This run uses the IHP SG13G2 PDK with a modified .lib file. The gates' delay, capacitance and power values were changed, so the results differ from those of the original IHP SG13G2. The other PDK files (.lef, .gds, wire RC) are unchanged.

==> config.mk <==
export PLATFORM = ihp-sg13g2
export DESIGN_NAME = uart_cmd_scheduler
export DESIGN_NICKNAME = d
export VERILOG_FILES = /design/src/rtl/uart_cmd_pkg.sv /design/src/rtl/cmd_fifo.sv /design/src/rtl/uart_cmd_scheduler.sv
export SDC_FILE = /design/constraint.sdc
export NUM_CORES = 1
export LEC_CHECK = 0
export ABC_AREA = 1
export BUFFER_PORTS_ARGS = -buffer_cell sg13g2_buf_2
export CAP_MARGIN = 20
export CORE_ASPECT_RATIO = 0.7
export CORE_MARGIN = 24
export CORE_UTILIZATION = 50
export DETAILED_ROUTE_END_ITERATION = 8
export HOLD_SLACK_MARGIN = 0.12
export LIB_FILES = /design/modified/sg13g2_stdcell_typ_1p20V_25C.lib
export PLACE_DENSITY = 0.68
export SLEW_MARGIN = 20
export SYNTH_ARGS = -nofsm -noshare
export SYNTH_HDL_FRONTEND = slang
export SYNTH_HIERARCHICAL = 1
export SYNTH_SLANG_ARGS = --single-unit
==> constraint.sdc <==
create_clock -name sys_clk -period 3.27 [get_ports sys_clk]
set_input_delay 0.654 -clock sys_clk [delete_from_list [all_inputs] [get_ports sys_clk]]
set_output_delay 0.654 -clock sys_clk [all_outputs]
set_load 0.05 [all_outputs]
==> src/rtl/uart_cmd_pkg.sv <==
// Shared types and constants for the UART command scheduler and its FIFO.
package uart_cmd_pkg;

  localparam int unsigned FUNC_W  = 8;
  localparam int unsigned HS_W    = 81;
  localparam int unsigned LS_W    = 16;
  localparam int unsigned ENTRY_W = FUNC_W + HS_W + LS_W;

  localparam logic [FUNC_W-1:0] FUNC_HS     = 8'h01;
  localparam logic [FUNC_W-1:0] FUNC_LS     = 8'h02;
  localparam logic [FUNC_W-1:0] ACK_TIMEOUT = 8'hEE;
  localparam logic [FUNC_W-1:0] ACK_BADFUNC = 8'hEF;

  typedef enum logic [2:0] {
    ST_IDLE  = 3'd0,
    ST_LOAD  = 3'd1,
    ST_APPLY = 3'd2,
    ST_GAP   = 3'd3,
    ST_ACK   = 3'd4
  } sched_state_t;

  typedef struct packed {
    logic [FUNC_W-1:0] func;
    logic [HS_W-1:0]   hs;
    logic [LS_W-1:0]   ls;
  } cmd_entry_t;

endpackage

==> src/rtl/cmd_fifo.sv <==
// Synchronous command FIFO with registered read data (updated on pop).
module cmd_fifo #(
  parameter int unsigned WIDTH = 105,
  parameter int unsigned DEPTH = 4
) (
  input  logic                    sys_clk,
  input  logic                    sys_rst_n,
  input  logic                    push,
  input  logic                    pop,
  input  logic [WIDTH-1:0]        wr_data,
  output logic [WIDTH-1:0]        rd_data,
  output logic                    full,
  output logic                    empty,
  output logic [$clog2(DEPTH):0]  count
);

  localparam int unsigned AW = $clog2(DEPTH);
  localparam int unsigned CW = AW + 1;
  localparam logic [CW-1:0] FULL_CNT = CW'(DEPTH);

  logic [WIDTH-1:0] mem [DEPTH];
  logic [AW-1:0]    wr_ptr;
  logic [AW-1:0]    rd_ptr;
  logic             wr_en;
  logic             rd_en;

  // Full is judged on the current count, so a same-cycle pop never frees a slot for the push.
  assign full  = (count == FULL_CNT);
  assign empty = (count == '0);
  assign wr_en = push && !full;
  assign rd_en = pop && !empty;

  always_ff @(posedge sys_clk) begin
    if (wr_en) mem[wr_ptr] <= wr_data;
  end

  always_ff @(posedge sys_clk or negedge sys_rst_n) begin
    if (!sys_rst_n) begin
      wr_ptr  <= '0;
      rd_ptr  <= '0;
      count   <= '0;
      rd_data <= '0;
    end else begin
      if (wr_en) wr_ptr <= wr_ptr + AW'(1);
      if (rd_en) begin
        rd_ptr  <= rd_ptr + AW'(1);
        rd_data <= mem[rd_ptr];
      end
      count <= count + CW'(wr_en) - CW'(rd_en);
    end
  end

endmodule

==> src/rtl/uart_cmd_scheduler.sv <==
// Queues decoded UART commands and applies them to the HS/LS targets with timeout, settle gap and status ack.
// Optional statistics counters are built when CMD_STATS_EN is defined.
module uart_cmd_scheduler
  import uart_cmd_pkg::*;
#(
  parameter int unsigned CMD_DEPTH   = 4,
  parameter int unsigned CFG_TIMEOUT = 1000,
  parameter int unsigned APPLY_GAP   = 16
) (
  input  logic              sys_clk,
  input  logic              sys_rst_n,
  input  logic              cmd_valid,
  input  logic [FUNC_W-1:0] cmd_func,
  input  logic [HS_W-1:0]   cmd_hs_data,
  input  logic [LS_W-1:0]   cmd_ls_data,
  output logic              hs_cfg_valid,
  output logic [HS_W-1:0]   hs_cfg_data,
  input  logic              hs_cfg_ready,
  output logic              ls_cfg_valid,
  output logic [LS_W-1:0]   ls_cfg_data,
  input  logic              ls_cfg_ready,
  output logic              ack_valid,
  output logic [7:0]        ack_byte,
  input  logic              ack_ready,
  output logic              cmd_drop,
  output logic              busy
`ifdef CMD_STATS_EN
  ,
  output logic [15:0]       stat_ok,
  output logic [15:0]       stat_err,
  output logic [15:0]       stat_drop
`endif
);

  localparam int unsigned CNT_W = $clog2(CMD_DEPTH) + 1;
  localparam int unsigned GAP_W = $clog2(APPLY_GAP) + 1;
  localparam logic [31:0]      TMO_LAST = 32'(CFG_TIMEOUT - 1);
  localparam logic [GAP_W-1:0] GAP_LAST = GAP_W'(APPLY_GAP - 1);

  sched_state_t      state_q, state_d;
  cmd_entry_t        fifo_wr, fifo_rd;
  logic              fifo_full, fifo_empty, fifo_pop, push_ok;
  logic [CNT_W-1:0]  fifo_cnt, fifo_cnt_d;
  logic [FUNC_W-1:0] func_q, func_d;
  logic [31:0]       wait_cnt_q, wait_cnt_d;
  logic [GAP_W-1:0]  gap_cnt_q, gap_cnt_d;
  logic              hs_valid_d, ls_valid_d, ack_valid_d, drop_d, busy_d;
  logic [HS_W-1:0]   hs_data_d;
  logic [LS_W-1:0]   ls_data_d;
  logic [7:0]        ack_byte_d;
`ifdef CMD_STATS_EN
  logic [15:0]       stat_ok_d, stat_err_d, stat_drop_d;
`endif

  assign fifo_wr = '{func: cmd_func, hs: cmd_hs_data, ls: cmd_ls_data};
  assign push_ok = cmd_valid && !fifo_full;

  cmd_fifo #(
    .WIDTH (ENTRY_W),
    .DEPTH (CMD_DEPTH)
  ) u_fifo (
    .sys_clk   (sys_clk),
    .sys_rst_n (sys_rst_n),
    .push      (cmd_valid),
    .pop       (fifo_pop),
    .wr_data   (fifo_wr),
    .rd_data   (fifo_rd),
    .full      (fifo_full),
    .empty     (fifo_empty),
    .count     (fifo_cnt)
  );

  // Next-state and next-output logic.
  always_comb begin
    state_d     = state_q;
    func_d      = func_q;
    wait_cnt_d  = wait_cnt_q;
    gap_cnt_d   = gap_cnt_q;
    hs_valid_d  = hs_cfg_valid;
    ls_valid_d  = ls_cfg_valid;
    hs_data_d   = hs_cfg_data;
    ls_data_d   = ls_cfg_data;
    ack_valid_d = ack_valid;
    ack_byte_d  = ack_byte;
    fifo_pop    = 1'b0;
    drop_d      = cmd_valid && fifo_full;

    case (state_q)
      ST_IDLE: begin
        if (!fifo_empty) begin
          fifo_pop = 1'b1;
          state_d  = ST_LOAD;
        end
      end
      ST_LOAD: begin
        func_d     = fifo_rd.func;
        hs_data_d  = fifo_rd.hs;
        ls_data_d  = fifo_rd.ls;
        wait_cnt_d = '0;
        if (fifo_rd.func == FUNC_HS) begin
          hs_valid_d = 1'b1;
          state_d    = ST_APPLY;
        end else if (fifo_rd.func == FUNC_LS) begin
          ls_valid_d = 1'b1;
          state_d    = ST_APPLY;
        end else begin
          ack_valid_d = 1'b1;
          ack_byte_d  = ACK_BADFUNC;
          state_d     = ST_ACK;
        end
      end
      ST_APPLY: begin
        if ((hs_cfg_valid && hs_cfg_ready) || (ls_cfg_valid && ls_cfg_ready)) begin
          hs_valid_d = 1'b0;
          ls_valid_d = 1'b0;
          ack_byte_d = func_q;
          gap_cnt_d  = '0;
          state_d    = ST_GAP;
        end else if (wait_cnt_q == TMO_LAST) begin
          hs_valid_d = 1'b0;
          ls_valid_d = 1'b0;
          ack_byte_d = ACK_TIMEOUT;
          gap_cnt_d  = '0;
          state_d    = ST_GAP;
        end else begin
          wait_cnt_d = wait_cnt_q + 32'd1;
        end
      end
      ST_GAP: begin
        if (gap_cnt_q == GAP_LAST) begin
          ack_valid_d = 1'b1;
          state_d     = ST_ACK;
        end else begin
          gap_cnt_d = gap_cnt_q + GAP_W'(1);
        end
      end
      ST_ACK: begin
        if (ack_ready) begin
          ack_valid_d = 1'b0;
          state_d     = ST_IDLE;
        end
      end
      default: state_d = ST_IDLE;
    endcase

    // Busy is registered from next values so it tracks the current state/occupancy exactly.
    fifo_cnt_d = fifo_cnt + CNT_W'(push_ok) - CNT_W'(fifo_pop);
    busy_d     = (state_d != ST_IDLE) || (fifo_cnt_d != '0);

`ifdef CMD_STATS_EN
    stat_ok_d   = stat_ok;
    stat_err_d  = stat_err;
    stat_drop_d = stat_drop;
    if (state_q == ST_ACK && ack_ready) begin
      if (ack_byte == ACK_TIMEOUT || ack_byte == ACK_BADFUNC) begin
        if (stat_err != 16'hFFFF) stat_err_d = stat_err + 16'd1;
      end else if (stat_ok != 16'hFFFF) begin
        stat_ok_d = stat_ok + 16'd1;
      end
    end
    if (cmd_drop && stat_drop != 16'hFFFF) stat_drop_d = stat_drop + 16'd1;
`endif
  end

  // State and output registers.
  always_ff @(posedge sys_clk or negedge sys_rst_n) begin
    if (!sys_rst_n) begin
      state_q      <= ST_IDLE;
      func_q       <= '0;
      wait_cnt_q   <= '0;
      gap_cnt_q    <= '0;
      hs_cfg_valid <= 1'b0;
      ls_cfg_valid <= 1'b0;
      hs_cfg_data  <= '0;
      ls_cfg_data  <= '0;
      ack_valid    <= 1'b0;
      ack_byte     <= '0;
      cmd_drop     <= 1'b0;
      busy         <= 1'b0;
`ifdef CMD_STATS_EN
      stat_ok      <= '0;
      stat_err     <= '0;
      stat_drop    <= '0;
`endif
    end else begin
      state_q      <= state_d;
      func_q       <= func_d;
      wait_cnt_q   <= wait_cnt_d;
      gap_cnt_q    <= gap_cnt_d;
      hs_cfg_valid <= hs_valid_d;
      ls_cfg_valid <= ls_valid_d;
      hs_cfg_data  <= hs_data_d;
      ls_cfg_data  <= ls_data_d;
      ack_valid    <= ack_valid_d;
      ack_byte     <= ack_byte_d;
      cmd_drop     <= drop_d;
      busy         <= busy_d;
`ifdef CMD_STATS_EN
      stat_ok      <= stat_ok_d;
      stat_err     <= stat_err_d;
      stat_drop    <= stat_drop_d;
`endif
    end
  end

endmodule
==> ihp-sg13g2_excerpts/config.mk <==
# Some lines of ihp-sg13g2/config.mk
# The design's config.mk overrides what is set with ?=.
export DONT_USE_CELLS += \
sg13g2_lgcp_1 \
sg13g2_sighold \
sg13g2_slgcp_1 \
sg13g2_dfrbp_2
export CORE_MARGIN ?= 17.5
export PLACE_DENSITY ?= 0.65
export MIN_ROUTING_LAYER    ?= Metal2
export MAX_ROUTING_LAYER    ?= Metal5
==> ihp-sg13g2_excerpts/tech.lef <==
# Some lines of ihp-sg13g2/lef/sg13g2_tech.lef
LAYER Metal1
  TYPE ROUTING ;
  DIRECTION HORIZONTAL ;
  PITCH 0.42 ;
  WIDTH 0.16 ;
END Metal1
LAYER Metal2
  TYPE ROUTING ;
  DIRECTION VERTICAL ;
  PITCH 0.48 ;
  WIDTH 0.20 ;
END Metal2
LAYER Metal3
  TYPE ROUTING ;
  DIRECTION HORIZONTAL ;
  PITCH 0.42 ;
  WIDTH 0.20 ;
END Metal3
LAYER Metal4
  TYPE ROUTING ;
  DIRECTION VERTICAL ;
  PITCH 0.48 ;
  WIDTH 0.20 ;
END Metal4
LAYER Metal5
  TYPE ROUTING ;
  DIRECTION HORIZONTAL ;
  PITCH 0.42 ;
  WIDTH 0.20 ;
END Metal5
# Some lines of ihp-sg13g2/lef/sg13g2_stdcell.lef
SITE CoreSite
  CLASS CORE ;
  SIZE 0.48 BY 3.78 ;
END CoreSite
==> ihp-sg13g2_excerpts/setRC.tcl <==
# Some lines of ihp-sg13g2/setRC.tcl
# Resistance in kohm and capacitance in pF, per um of wire. Final timing uses extracted values instead.
set_layer_rc -layer Metal2 -resistance 2.53519E-03 -capacitance 1.69121E-04
set_layer_rc -layer Metal3 -resistance 1.54329E-03 -capacitance 1.82832E-04
set_layer_rc -layer Metal4 -resistance 6.31424E-04 -capacitance 1.66454E-04
set_layer_rc -layer Metal5 -resistance 6.84051E-04 -capacitance 8.57431E-05
set_wire_rc -signal -resistance 2.07259E-03 -capacitance 1.73072E-04
set_wire_rc -clock -resistance 2.48603E-03 -capacitance 1.44812E-04
==> ihp-sg13g2_excerpts/modified/cells.lib <==
/* modified .lib (not the original values) */
/* An excerpt, not the whole library; the values are the modified ones that the flow read. It holds,
   for a selection of cell families, the type with the most instances after synthesis of run 1. Some
   cells of the worst setup path after layout of run 1 are included. Delay tables are given for some
   arcs of that path, cut to the rows and columns near its slews and loads. Where several tables fit
   an arc's edges, the slowest sets its delay; tables that set no delay on this path are left out.
   Further tables are examples, with their first few index points only. Everything else is left out.
   */
/* /design/modified/sg13g2_stdcell_typ_1p20V_25C.lib (modified) */
library (sg13g2_stdcell_typ_1p20V_25C) {
  delay_model : table_lookup;
  capacitive_load_unit (1,pf);
  leakage_power_unit : "1pW";
  time_unit : "1ns";
  voltage_unit : "1V";
  nom_voltage : 1.2;
  power_lut_template (POWER_7x7ds1) {
    variable_1 : input_transition_time;
    variable_2 : total_output_net_capacitance;
  }
  lu_table_template (TIMING_DELAY_7x7ds1) {
    variable_1 : input_net_transition;
    variable_2 : total_output_net_capacitance;
  }
  power_lut_template (passive_POWER_7x1ds1) {
    variable_1 : input_transition_time;
  }
  cell (sg13g2_a21oi_1) {
    area : 9.072;
    cell_leakage_power : 57.2385;
    pin (Y) {
      direction : "output";
      function : "!((A1*A2)+B1)";
      max_capacitance : 0.3;
      timing () {
        related_pin : "A1";
        timing_sense : negative_unate;
        timing_type : combinational;
        cell_rise (TIMING_DELAY_7x7ds1) {
          index_1 ("0.0186, 0.0966");
          index_2 ("0.001, 0.0234");
          values ( \
            "0.0694271, 0.26448", \
            "0.107519, 0.31252" \
          );
        }
      }
    }
    pin (A1) {
      direction : "input";
      capacitance : 0.0030742;
    }
    pin (A2) {
      direction : "input";
      capacitance : 0.00311048;
    }
    pin (B1) {
      direction : "input";
      capacitance : 0.00293586;
    }
  }
  cell (sg13g2_and3_1) {
    area : 12.7008;
    cell_leakage_power : 80.6641;
    pin (X) {
      direction : "output";
      function : "(A*B*C)";
      max_capacitance : 0.3;
      timing () {
        related_pin : "A";
        timing_sense : positive_unate;
        timing_type : combinational;
        cell_rise (TIMING_DELAY_7x7ds1) {
          index_1 ("0.0186, 0.0966, 0.174");
          index_2 ("0.001, 0.0234, 0.039");
          values ( \
            "0.102486, 0.188679, 0.238797", \
            "0.138738, 0.225513, 0.275959", \
            "0.165128, 0.253652, 0.304123" \
          );
        }
      }
    }
    pin (A) {
      direction : "input";
      capacitance : 0.00319501;
    }
    pin (B) {
      direction : "input";
      capacitance : 0.00316816;
    }
    pin (C) {
      direction : "input";
      capacitance : 0.00317832;
    }
  }
  cell (sg13g2_buf_1) {
    area : 7.2576;
    pin (X) {
      direction : "output";
      function : "A";
      max_capacitance : 0.3;
      timing () {
        related_pin : "A";
        timing_sense : positive_unate;
        timing_type : combinational;
        cell_rise (TIMING_DELAY_7x7ds1) {
          index_1 ("0.0186, 0.0966, 0.174");
          index_2 ("0.0648, 0.108");
          values ( \
            "0.237744, 0.361498", \
            "0.272631, 0.396575", \
            "0.294867, 0.418646" \
          );
        }
      }
    }
    pin (A) {
      direction : "input";
      capacitance : 0.0028066;
    }
  }
  cell (sg13g2_buf_16) {
    area : 45.36;
    cell_leakage_power : 969.773;
    pin (X) {
      direction : "output";
      function : "A";
      max_capacitance : 4.8;
    }
    pin (A) {
      direction : "input";
      capacitance : 0.0211419;
    }
  }
  cell (sg13g2_dfrbpq_1) {
    area : 48.9888;
    cell_leakage_power : 204.206;
    pin (Q) {
      direction : "output";
      function : "IQ";
      max_capacitance : 0.3;
      timing () {
        related_pin : "CLK";
        timing_sense : non_unate;
        timing_type : rising_edge;
        cell_rise (TIMING_DELAY_7x7ds1) {
          index_1 ("0.0186, 0.0966");
          index_2 ("0.039, 0.0648");
          values ( \
            "0.315198, 0.400723", \
            "0.360729, 0.445829" \
          );
        }
      }
    }
    pin (CLK) {
      direction : "input";
      capacitance : 0.00240962;
      internal_power () {
        rise_power (passive_POWER_7x1ds1) {
          index_1 ("0.0186, 0.0966");
          values ( \
            "0.0104945, 0.0101275" \
          );
        }
      }
    }
    pin (D) {
      direction : "input";
      capacitance : 0.00123507;
    }
    pin (RESET_B) {
      direction : "input";
      capacitance : 0.00442539;
    }
    ff (IQ,IQN) {
      clear : "RESET_B'";
      clocked_on : "CLK";
      next_state : "D";
    }
  }
  cell (sg13g2_inv_1) {
    area : 5.4432;
    cell_leakage_power : 26.4613;
    pin (Y) {
      direction : "output";
      function : "!(A)";
      max_capacitance : 0.3;
      timing () {
        related_pin : "A";
        timing_sense : negative_unate;
        timing_type : combinational;
        cell_rise (TIMING_DELAY_7x7ds1) {
          index_1 ("0.174, 0.3294");
          index_2 ("0.001, 0.0234");
          values ( \
            "0.0539106, 0.175523", \
            "0.0669805, 0.232265" \
          );
        }
      }
    }
    pin (A) {
      direction : "input";
      capacitance : 0.00324022;
    }
  }
  cell (sg13g2_mux2_1) {
    area : 18.144;
    cell_leakage_power : 155.194;
    pin (X) {
      direction : "output";
      function : "(!S*A0)+(S*A1)";
      max_capacitance : 0.3;
      timing () {
        related_pin : "S";
        timing_sense : negative_unate;
        timing_type : combinational;
        when : "(A0 * !A1)";
        cell_fall (TIMING_DELAY_7x7ds1) {
          index_1 ("0.0966, 0.174, 0.3294");
          index_2 ("0.001, 0.0234");
          values ( \
            "0.202951, 0.280836", \
            "0.228054, 0.305801", \
            "0.264063, 0.34192" \
          );
        }
      }
      internal_power () {
        related_pin : "S";
        rise_power (POWER_7x7ds1) {
          index_1 ("0.0186, 0.0966");
          index_2 ("0.001, 0.0234");
          values ( \
            "0.00644451, 0.00671473", \
            "0.00637966, 0.00663618" \
          );
        }
      }
    }
    pin (A0) {
      direction : "input";
      capacitance : 0.00342008;
    }
    pin (A1) {
      direction : "input";
      capacitance : 0.00354807;
    }
    pin (S) {
      direction : "input";
      capacitance : 0.00621188;
    }
  }
  cell (sg13g2_nand2_2) {
    area : 10.8864;
    cell_leakage_power : 88.3273;
    pin (Y) {
      direction : "output";
      function : "!(A*B)";
      max_capacitance : 0.6;
      timing () {
        related_pin : "A";
        timing_sense : negative_unate;
        timing_type : combinational;
        cell_rise (TIMING_DELAY_7x7ds1) {
          index_1 ("0.0186, 0.0966, 0.174");
          index_2 ("0.001, 0.0468");
          values ( \
            "0.0212626, 0.0901608", \
            "0.0405308, 0.134526", \
            "0.0498408, 0.169482" \
          );
        }
      }
    }
    pin (A) {
      direction : "input";
      capacitance : 0.00693361;
    }
    pin (B) {
      direction : "input";
      capacitance : 0.00708428;
    }
  }
  cell (sg13g2_nor2_1) {
    area : 7.2576;
    cell_leakage_power : 53.9003;
    pin (Y) {
      direction : "output";
      function : "!(A+B)";
      max_capacitance : 0.3;
      timing () {
        related_pin : "B";
        timing_sense : negative_unate;
        timing_type : combinational;
        cell_rise (TIMING_DELAY_7x7ds1) {
          index_1 ("0.0186, 0.0966");
          index_2 ("0.001, 0.0234");
          values ( \
            "0.0389881, 0.184672", \
            "0.0641501, 0.223507" \
          );
        }
      }
    }
    pin (A) {
      direction : "input";
      capacitance : 0.00322312;
    }
    pin (B) {
      direction : "input";
      capacitance : 0.0030942;
    }
  }
  cell (sg13g2_o21ai_1) {
    area : 9.072;
    cell_leakage_power : 65.8528;
    pin (Y) {
      direction : "output";
      function : "!((A1+A2)*B1)";
      max_capacitance : 0.3;
      timing () {
        related_pin : "A1";
        timing_sense : negative_unate;
        timing_type : combinational;
        cell_rise (TIMING_DELAY_7x7ds1) {
          index_1 ("0.0186, 0.0966");
          index_2 ("0.001, 0.0234, 0.039");
          values ( \
            "0.082215, 0.275061, 0.40711", \
            "0.117278, 0.314919, 0.447317" \
          );
        }
      }
      internal_power () {
        related_pin : "B1";
        rise_power (POWER_7x7ds1) {
          index_1 ("0.0186, 0.0966, 0.174");
          index_2 ("0.001, 0.0234, 0.039");
          values ( \
            "0.0012946, 0.00168719, 0.00168136", \
            "0.00117737, 0.00150676, 0.00153655", \
            "0.00129071, 0.00139619, 0.00150042" \
          );
        }
      }
    }
    pin (A1) {
      direction : "input";
      capacitance : 0.00404586;
    }
    pin (A2) {
      direction : "input";
      capacitance : 0.00400872;
    }
    pin (B1) {
      direction : "input";
      capacitance : 0.00385156;
    }
  }
  cell (sg13g2_tiehi) {
    area : 7.2576;
    cell_leakage_power : 45.2916;
    pin (L_HI) {
      direction : "output";
      function : "1";
    }
  }
  cell (sg13g2_xnor2_1) {
    area : 14.5152;
    cell_leakage_power : 85.6975;
    pin (Y) {
      direction : "output";
      function : "!(A^B)";
      max_capacitance : 0.3;
      timing () {
        related_pin : "A";
        timing_sense : non_unate;
        timing_type : combinational;
        cell_rise (TIMING_DELAY_7x7ds1) {
          index_1 ("0.0186, 0.0966, 0.174");
          index_2 ("0.001, 0.0234, 0.039");
          values ( \
            "0.0462367, 0.158453, 0.234895", \
            "0.0696471, 0.185796, 0.262547", \
            "0.0841901, 0.209412, 0.286827" \
          );
        }
      }
    }
    pin (A) {
      direction : "input";
      capacitance : 0.00567801;
    }
    pin (B) {
      direction : "input";
      capacitance : 0.00513919;
    }
  }
}
# results with the modified .lib
Use of the excerpt's cells after synthesis of run 1.
Instances and area: dfrbpq_1 (count 690, total area 33802.3 µm²); o21ai_1 (count 646, total area 5860.5 µm²); nand2_2 (count 310, total area 3374.8 µm²); inv_1 (count 284, total area 1545.9 µm²); mux2_1 (count 204, total area 3701.4 µm²); nor2_1 (count 154, total area 1117.7 µm²); buf_16 (count 65, total area 2948.4 µm²); buf_1 (count 25, total area 181.4 µm²); a21oi_1 (count 15, total area 136.1 µm²); xnor2_1 (count 8, total area 116.1 µm²); and3_1 (count 6, total area 76.2 µm²); tiehi (count 1, total area 7.3 µm²); other types (22) (count 707, total area 6852.6 µm²); all cells (count 3115, total area 59720.6 µm²).

Cell delays on the worst setup path of the routed design of run 1. Loads are pin plus wire capacitance. Wire resistance can move a delay away from a plain table lookup.

Kind: register to register. Launch clock arrival: 0.3723 ns.

Arc by arc: dfrbpq_1 (pins CLK -> Q, transitions rise -> rise, input wire delay 0.0000 ns, slew at the input 0.0240 ns, fanout 8, load capacitance 0.0460 pF, cell delay 0.3410 ns, arrival at the output 0.7133 ns); nor2_2 (pins A -> Y, transitions rise -> fall, input wire delay 0.0009 ns, slew at the input 0.2274 ns, fanout 2, load capacitance 0.0116 pF, cell delay 0.1098 ns, arrival at the output 0.8239 ns); nand2_2 (pins A -> Y, transitions fall -> rise, input wire delay 0.0001 ns, slew at the input 0.0715 ns, fanout 2, load capacitance 0.0115 pF, cell delay 0.0540 ns, arrival at the output 0.8780 ns); inv_1 (pins A -> Y, transitions rise -> fall, input wire delay 0.0000 ns, slew at the input 0.0441 ns, fanout 1, load capacitance 0.0053 pF, cell delay 0.0415 ns, arrival at the output 0.9195 ns); nor2_1 (pins B -> Y, transitions fall -> rise, input wire delay 0.0000 ns, slew at the input 0.0291 ns, fanout 1, load capacitance 0.0040 pF, cell delay 0.0624 ns, arrival at the output 0.9820 ns); nand3_1 (pins A -> Y, transitions rise -> fall, input wire delay 0.0000 ns, slew at the input 0.0629 ns, fanout 5, load capacitance 0.0229 pF, cell delay 0.2060 ns, arrival at the output 1.1880 ns); inv_1 (pins A -> Y, transitions fall -> rise, input wire delay 0.0002 ns, slew at the input 0.2152 ns, fanout 1, load capacitance 0.0082 pF, cell delay 0.0999 ns, arrival at the output 1.2880 ns); nand2_2 (pins B -> Y, transitions rise -> fall, input wire delay 0.0001 ns, slew at the input 0.0796 ns, fanout 6, load capacitance 0.0402 pF, cell delay 0.1514 ns, arrival at the output 1.4395 ns); inv_2 (pins A -> Y, transitions fall -> rise, input wire delay 0.0010 ns, slew at the input 0.1370 ns, fanout 8, load capacitance 0.0920 pF, cell delay 0.2289 ns, arrival at the output 1.6694 ns); buf_2 (pins A -> X, transitions rise -> rise, input wire delay 0.0016 ns, slew at the input 0.2163 ns, fanout 8, load capacitance 0.0777 pF, cell delay 0.2505 ns, arrival at the output 1.9215 ns); buf_1 (pins A -> X, transitions rise -> rise, input wire delay 0.0034 ns, slew at the input 0.1700 ns, fanout 8, load capacitance 0.0710 pF, cell delay 0.3097 ns, arrival at the output 2.2346 ns); mux2_1 (pins S -> X, transitions rise -> fall, input wire delay 0.0015 ns, slew at the input 0.3015 ns, fanout 1, load capacitance 0.0037 pF, cell delay 0.2671 ns, arrival at the output 2.5032 ns).

Arrival time: 2.5032 ns. Data required time: 3.4990 ns. Path slack: 0.9958 ns.

# results with the modified .lib
==> impl_metrics.ini, run 1 <==
[sta]
layout_setup_ws_ns = 0.996
rsz0062_at_grt = no
setup_viol = 0
max_freq_mhz = 440
clock_skew_ns = 0.0100
slew_headroom = 0.806
drv_fanout = 1
setup-tns-final_ns = 0
maxSlewViolCount = 0
final_hold_viol_count = 0
worstMarginPinSlew_ns = 0.487
final.period_utilization = 0.695
min_period_ns = 2.27

[pwr]
power.share.sequential = 0.544
ir_drop_mv = 7.72
swShare = 0.322
p_sw_w = 0.0104
p_leak_nw = 2530
power_frac_comb = 0.293
finalPower_w = 0.0323
p_int_w = 0.0219
clkPwrFrac = 0.163
powerDensity_nw_per_um2 = 476

[grt]
antenna_found_initial = 1
grt_max_degree = 17
overflow = 0
grtUsageTotal = 0.0859
grt_pass1_vias = 23800
grt_first_pass_wirelength_um = 161000

[route]
vias_per_cell = 5.52
vias = 22200
drt-initial-drc-count = 763
wl_metal2_um = 54300
dr_wl_metal3_um = 49600
ant_nets = 0
dr.pass1.iters = 4
wire_per_inst_um = 26.1
routed_wl_um = 105000
wl_metal4_um = 1250
drc = 0

[placed_design]
place_area_um2 = 62700
dp_slack_ns = 0.903
gp_congestion = 0.474
dp_hpwl_um = 82100
port_buffers = 220
dp.cells = 3909

[logic_synthesis]
ys_ff_latch = 690
netlist_top_cells_area = dfrbpq_1 57%, o21ai_1 9.8%, mux2_1 6.2%
synthCells = 3115
ys_types = 34
synthFlopType = dfrbpq_1
ys_top_cells_by_count = 690 x dfrbpq_1, 646 x o21ai_1, 310 x nand2_2
synth_top_area_frac = 0.566
syn_avg_cell_area_um2 = 19.2
syn_area_um2 = 59700
yosysMostFrequentCell = dfrbpq_1
ys_warn_count = 4
yosysTopAreaCell = dfrbpq_1
ys_seq_area_frac = 0.566

[flow_run]
maxCapViolCount = 0

[setup_path]
crit_fanout = 8
end_kind = register
crit_type = register to register
worstSetupStartpoint = u_fifo/count[0]$_DFF_PN0_
r2r_end = u_fifo/rd_data[39]$_DFFE_PN0P_
r2r_slack_ns = 1.0
critPathRequiredTime_ns = 3.50
worstPathArrival_ns = 2.50
r2r-start = u_fifo/count[0]$_DFF_PN0_
reg2reg_depth = 11
worst_setup_path_start_kind = register

[floorplanning]
nWellTaps = 0
rows = 75
core_area_um2 = 117000
die_h_um = 337
dieArea_um2 = 155000
initial_core_util = 0.510
num_io_pins = 221
die_x_um = 461

[cts]
postCtsSetupRepairBufs = 0
cts_buffer_depth = 3
cts_made_buffers = 104
ctsRootBufferMaster = buf_16
holdBufCountCts = 0
clk_pin_slew_ns = 0.02
clock_latency_ns = 0.38
clock_sinks = 690
cts_tree = done
htreeDepth = 4
cts_resized = 0

[finish]
finalInstanceArea_um2 = 67800
n_antenna_cell = 0
drive_gt1_frac = 0.173
finalNetCount = 4126
fin_cells = 4023
area_growth_pct = 13.6
fillers = 6063

[run_status]
violations = fanout limit
outcome = finished, violations left

[hold_path]
hold_path_class = register to register
whs_endpoint = gap_cnt_q[4]$_DFFE_PN0P_
min_from = gap_cnt_q[4]$_DFFE_PN0P_
hold_depth = 2
[kinds of logic after synthesis]
| kind of cell | share of synthesized area |
|---|---|
| other | 0.000122 |
| and+or+nand+nor | 0.160 |
| AOI/OAI and AO/OA | 0.104 |
| buffers and inverters | 0.106 |
| muxes | 0.0620 |
| xor gates and xnor gates | 0.00219 |
| DFF | 0.566 |
[sequential cells by signal, summed over array words and instances, names as in the netlist, 2 cells and up]
name and flops:
ack_byte 8, func_q 8, gap_cnt_q 5, hs_cfg_data 81, ls_cfg_data 16, state_q 3, u_fifo/count 3, u_fifo/mem 420
u_fifo/rd_data 105, u_fifo/rd_ptr 2, u_fifo/wr_ptr 2, wait_cnt_q 32
[worst max path at each step]
stage | end | slack, ns | cells after the start
floorplan | wait_cnt_q[22]$_DFFE_PN0P_ | 1.42 | 11
global placement | u_fifo/mem[3][89]$_DFFE_PP_ | 0.95 | 9
detailed placement | u_fifo/mem[3][28]$_DFFE_PP_ | 0.90 | 9
CTS | u_fifo/rd_data[16]$_DFFE_PN0P_ | 0.94 | 11
global route | u_fifo/rd_data[10]$_DFFE_PN0P_ | 0.73 | 11
finish | u_fifo/rd_data[39]$_DFFE_PN0P_ | 1.0 | 11
[power groups by stage]
stage | Clock, W | Sequential, W | Combinational [W]
floorplan | 0 | 0.0182 | 0.00704
global placement | 0 | 0.0177 | 0.00935
detailed placement | 0 | 0.0177 | 0.00950
CTS | 0.00533 | 0.0176 | 0.00955
global route | 0.00565 | 0.0179 | 0.0106
finish | 0.00526 | 0.0176 | 0.00947
[layout by cell type (no fill, tap or decap), types with 178 or more instances in the layout]
| master | instances |
|---|---|
| nand2_1 | 178 |
| o21ai_1 | 646 |
| buf_2 | 241 |
| buf_1 | 327 |
| nand2b_1 | 216 |
| dfrbpq_1 | 690 |
| tiehi | 420 |
| nand2_2 | 310 |
| mux2_1 | 204 |
| inv_1 | 284 |
[metal layers]
metal	track usage	part of all wire
Metal2	0.195	0.52
Metal4	0.000324	0.012
Metal3	0.152	0.47
Metal5	0	0.000086
[stage by stage]
stage / utilization / hold slack, ns
floorplan: - / 0.305
global placement: 0.536 / 0.322
detailed placement: 0.536 / 0.327
CTS: 0.580 / 0.337
global route: 0.580 / 0.352
finish: 0.580 / 0.336
[area by class of cell]
cell class              count  area, µm²  share of cell area
flip-flops and latches    690      33800               0.498
repair buffers            572       4640              0.0685
inverters                 293       1630              0.0241
clock buffers             113       5130              0.0756
multi-input cells        1934      19600               0.289
clock inverters             1       10.9            0.000160
tie cells                 420       3050              0.0449
[worst max-delay path, stage by stage (launching register included)]
cell,delay [ns]
dfrbpq_1,0.34
nor2_2,0.11
nand2_2,0.05
inv_1,0.04
nor2_1,0.06
nand3_1,0.21
inv_1,0.10
nand2_2,0.15
inv_2,0.23
buf_2,0.25
buf_1,0.31
mux2_1,0.27
Note: power is estimated with default switching activity, not from simulation.
==> run 2, diff against run 1 <==
--- a/config.mk
+++ b/config.mk
@@ -5,7 +5,7 @@
 export SDC_FILE = /design/constraint.sdc
 export NUM_CORES = 1
 export LEC_CHECK = 0
-export ABC_AREA = 1
+export ABC_AREA = 0
 export BUFFER_PORTS_ARGS = -buffer_cell sg13g2_buf_2
 export CAP_MARGIN = 20
 export CORE_ASPECT_RATIO = 0.7
@@ -14,7 +14,7 @@
 export DETAILED_ROUTE_END_ITERATION = 8
 export HOLD_SLACK_MARGIN = 0.12
 export LIB_FILES = /design/modified/sg13g2_stdcell_typ_1p20V_25C.lib
-export PLACE_DENSITY = 0.68
+export PLACE_DENSITY = 0.69
 export SLEW_MARGIN = 20
 export SYNTH_ARGS = -nofsm -noshare
 export SYNTH_HDL_FRONTEND = slang
==> constraint.sdc (replaced) <==
create_clock -name sys_clk -period 2.3 [get_ports sys_clk]
set_input_delay 0.46 -clock sys_clk [delete_from_list [all_inputs] [get_ports sys_clk]]
set_output_delay 0.46 -clock sys_clk [all_outputs]
set_load 0.05 [all_outputs]
# results with the modified .lib
==> impl_metrics.ini, run 2 <==
[logic_synthesis]
ys_warn_count = 4
syn_area_um2 = 53800
ys_ff_latch = 690
synthCells = 1836
yosysTopAreaCell = dfrbpq_1
ys_top_cells_by_count = 690 x dfrbpq_1, 631 x mux2_1, 105 x mux4_1
netlist_top_cells_area = dfrbpq_1 63%, mux2_1 21%, mux4_1 7.4%
syn_avg_cell_area_um2 = 29.3
ys_types = 37
synthFlopType = dfrbpq_1
yosysMostFrequentCell = dfrbpq_1
ys_seq_area_frac = 0.628
synth_top_area_frac = 0.628

[route]
ant_nets = 0
drc = 0
routed_wl_um = 92900
wire_per_inst_um = 34.3
drt-initial-drc-count = 518
vias_per_cell = 6.11
vias = 16600
dr.pass1.iters = 4

[sta]
final.period_utilization = 0.868
slew_headroom = 0.806
setup-tns-final_ns = 0
setup_viol = 0
drv_fanout = 1
worstMarginPinSlew_ns = 0.486
clock_skew_ns = 0.0120
maxSlewViolCount = 0
rsz0062_at_grt = no
final_hold_viol_count = 0
min_period_ns = 2.00
max_freq_mhz = 501
hold_slack_ns = 0.289

[setup_path]
critPathRequiredTime_ns = 2.53
worstPathArrival_ns = 2.22
end_kind = register
worst_setup_path_start_kind = register
crit_slowest_cell = or4_1
worstPathCellList = nand4_1 -> or4_1 -> nor4_2 -> buf_1 -> nand2_1 -> nor3_1 -> mux2_1
cpPeakStageDelay_ns = 0.43
crit_fanout = 7
crit_type = register to register

[placed_design]
port_buffers = 220
dp_hpwl_um = 69900
dp.cells = 2595
gp_congestion = 0.486
place_area_um2 = 59200

[cts]
htreeDepth = 4
postCtsSetupRepairBufs = 0
cts_buffer_depth = 3
holdBufCountCts = 0
cts_tree = done
cts_resized = 0
clk_pin_slew_ns = 0.03
ctsRootBufferMaster = buf_16
clock_sinks = 690
clock_latency_ns = 0.38
cts_made_buffers = 104

[pwr]
powerDensity_nw_per_um2 = 693
ir_drop_mv = 6.35
p_leak_nw = 2210

[finish]
n_antenna_cell = 0
area_growth_pct = 19.4
fin_util = 0.611
finalInstanceArea_um2 = 64300
largest-register = u_fifo/mem
drive_gt1_frac = 0.155
finalNetCount = 2812
fin_cells = 2709
final_common_cell = dfrbpq_1
largest_reg_flops = 420
reg_top3 = u_fifo/mem (420), u_fifo/rd_data (105), hs_cfg_data (81)
mostFrequentLayoutCells = 690 x dfrbpq_1, 631 x mux2_1, 420 x tiehi

[grt]
grt_pass1_vias = 18700
grtUsageTotal = 0.0839
antenna_found_initial = 0
grt_first_pass_wirelength_um = 141000
overflow = 0
grt_max_degree = 17

[floorplanning]
die_h_um = 323
num_io_pins = 221
rows = 71
initial_core_util = 0.512
dieArea_um2 = 142000
nWellTaps = 0
core_area_um2 = 105000
die_x_um = 440

[flow_run]
maxCapViolCount = 0

[run_status]
outcome = finished, violations left
violations = fanout limit

[hold_path]
hold_path_class = primary input to register
-- run 2: changes by cell type after synthesis, moves of 13 or more --
cell | previous run | this run
nor4_1 | 2 | 20
mux4_1 | 0 | 105
o21ai_1 | 646 | 30
and2_1 | 0 | 13
nor2_1 | 154 | 41
buf_2 | 55 | 11
nand2_1 | 178 | 28
nand2b_1 | 216 | 11
buf_16 | 65 | 6
nand3_1 | 130 | 21
inv_1 | 284 | 32
xnor2_1 | 8 | 21
mux2_1 | 204 | 631
nand2_2 | 310 | 1
-- run 2: kinds of logic after synthesis --
group	after synthesis	synth area share
buf+inv	146	0.0375
compound gates	50	0.00906
flops	690	0.628
xor+xnor	25	0.00674
mux	736	0.287
simple gates	188	0.0318
other cells	1	0.000135
-- run 2: layout make-up --
class                           instances  area (µm²)
Fill cell                            4816       41000
Sequential cell                       690       33800
Multi-Input combinational cell        999       18000
Clock buffer                          113        5130
Timing Repair Buffer                  454        4120
Tie cell                              420        3050
Inverter                               32         174
Clock inverter                          1        10.9
-- run 2: per-stage QoR --
stage               setup slack (ns)  total power, W
CTS                            0.342          0.0449
detailed placement             0.281          0.0373
floorplan                      0.428          0.0341
global route                   0.204          0.0466
finish                         0.304          0.0446
global placement               0.305          0.0370
-- run 2: critical path, delay by kind of cell, from the launching register on --
kind                   cells  cell delay (ns)
and+or+nand+nor            5             1.15
DFF                        1             0.29
buffers and inverters      1             0.18
muxes                      1             0.23
-- run 2: report_power, final --
part / internal (W) / switching, W / total, W
clock: 0.00377 / 0.00369 / 0.00747
sequential: 0.0231 / 0.00232 / 0.0254
combinational: 0.00547 / 0.00622 / 0.0117
-- run 2: worst paths after layout --
check	from	end	slack [ns]	cells after the start
max	wait_cnt_q[12]$_DFFE_PN0P_	wait_cnt_q[28]$_DFFE_PN0P_	0.30	7
min in group asynchronous	sys_rst_n	ack_byte[1]$_DFFE_PN0P_	0.73	3
min	ack_ready	ack_valid$_DFFE_PN0P_	0.29	2
min reg2reg	u_fifo/wr_ptr[0]$_DFFE_PN0P_	u_fifo/wr_ptr[0]$_DFFE_PN0P_	0.35	1
max reg2reg	wait_cnt_q[12]$_DFFE_PN0P_	wait_cnt_q[28]$_DFFE_PN0P_	0.30	7
max in group asynchronous	sys_rst_n	u_fifo/rd_data[75]$_DFFE_PN0P_	1.11	4
-- run 2: per-layer routing --
layer	vias up	global-route usage	wire length (µm)	share of wire
Metal5	-	0	0	0
Metal4	0	0.000506	744	0.0080
Metal3	102	0.140	42000	0.45
Metal2	7764	0.202	50200	0.54
Metal1	8698	-	-	-
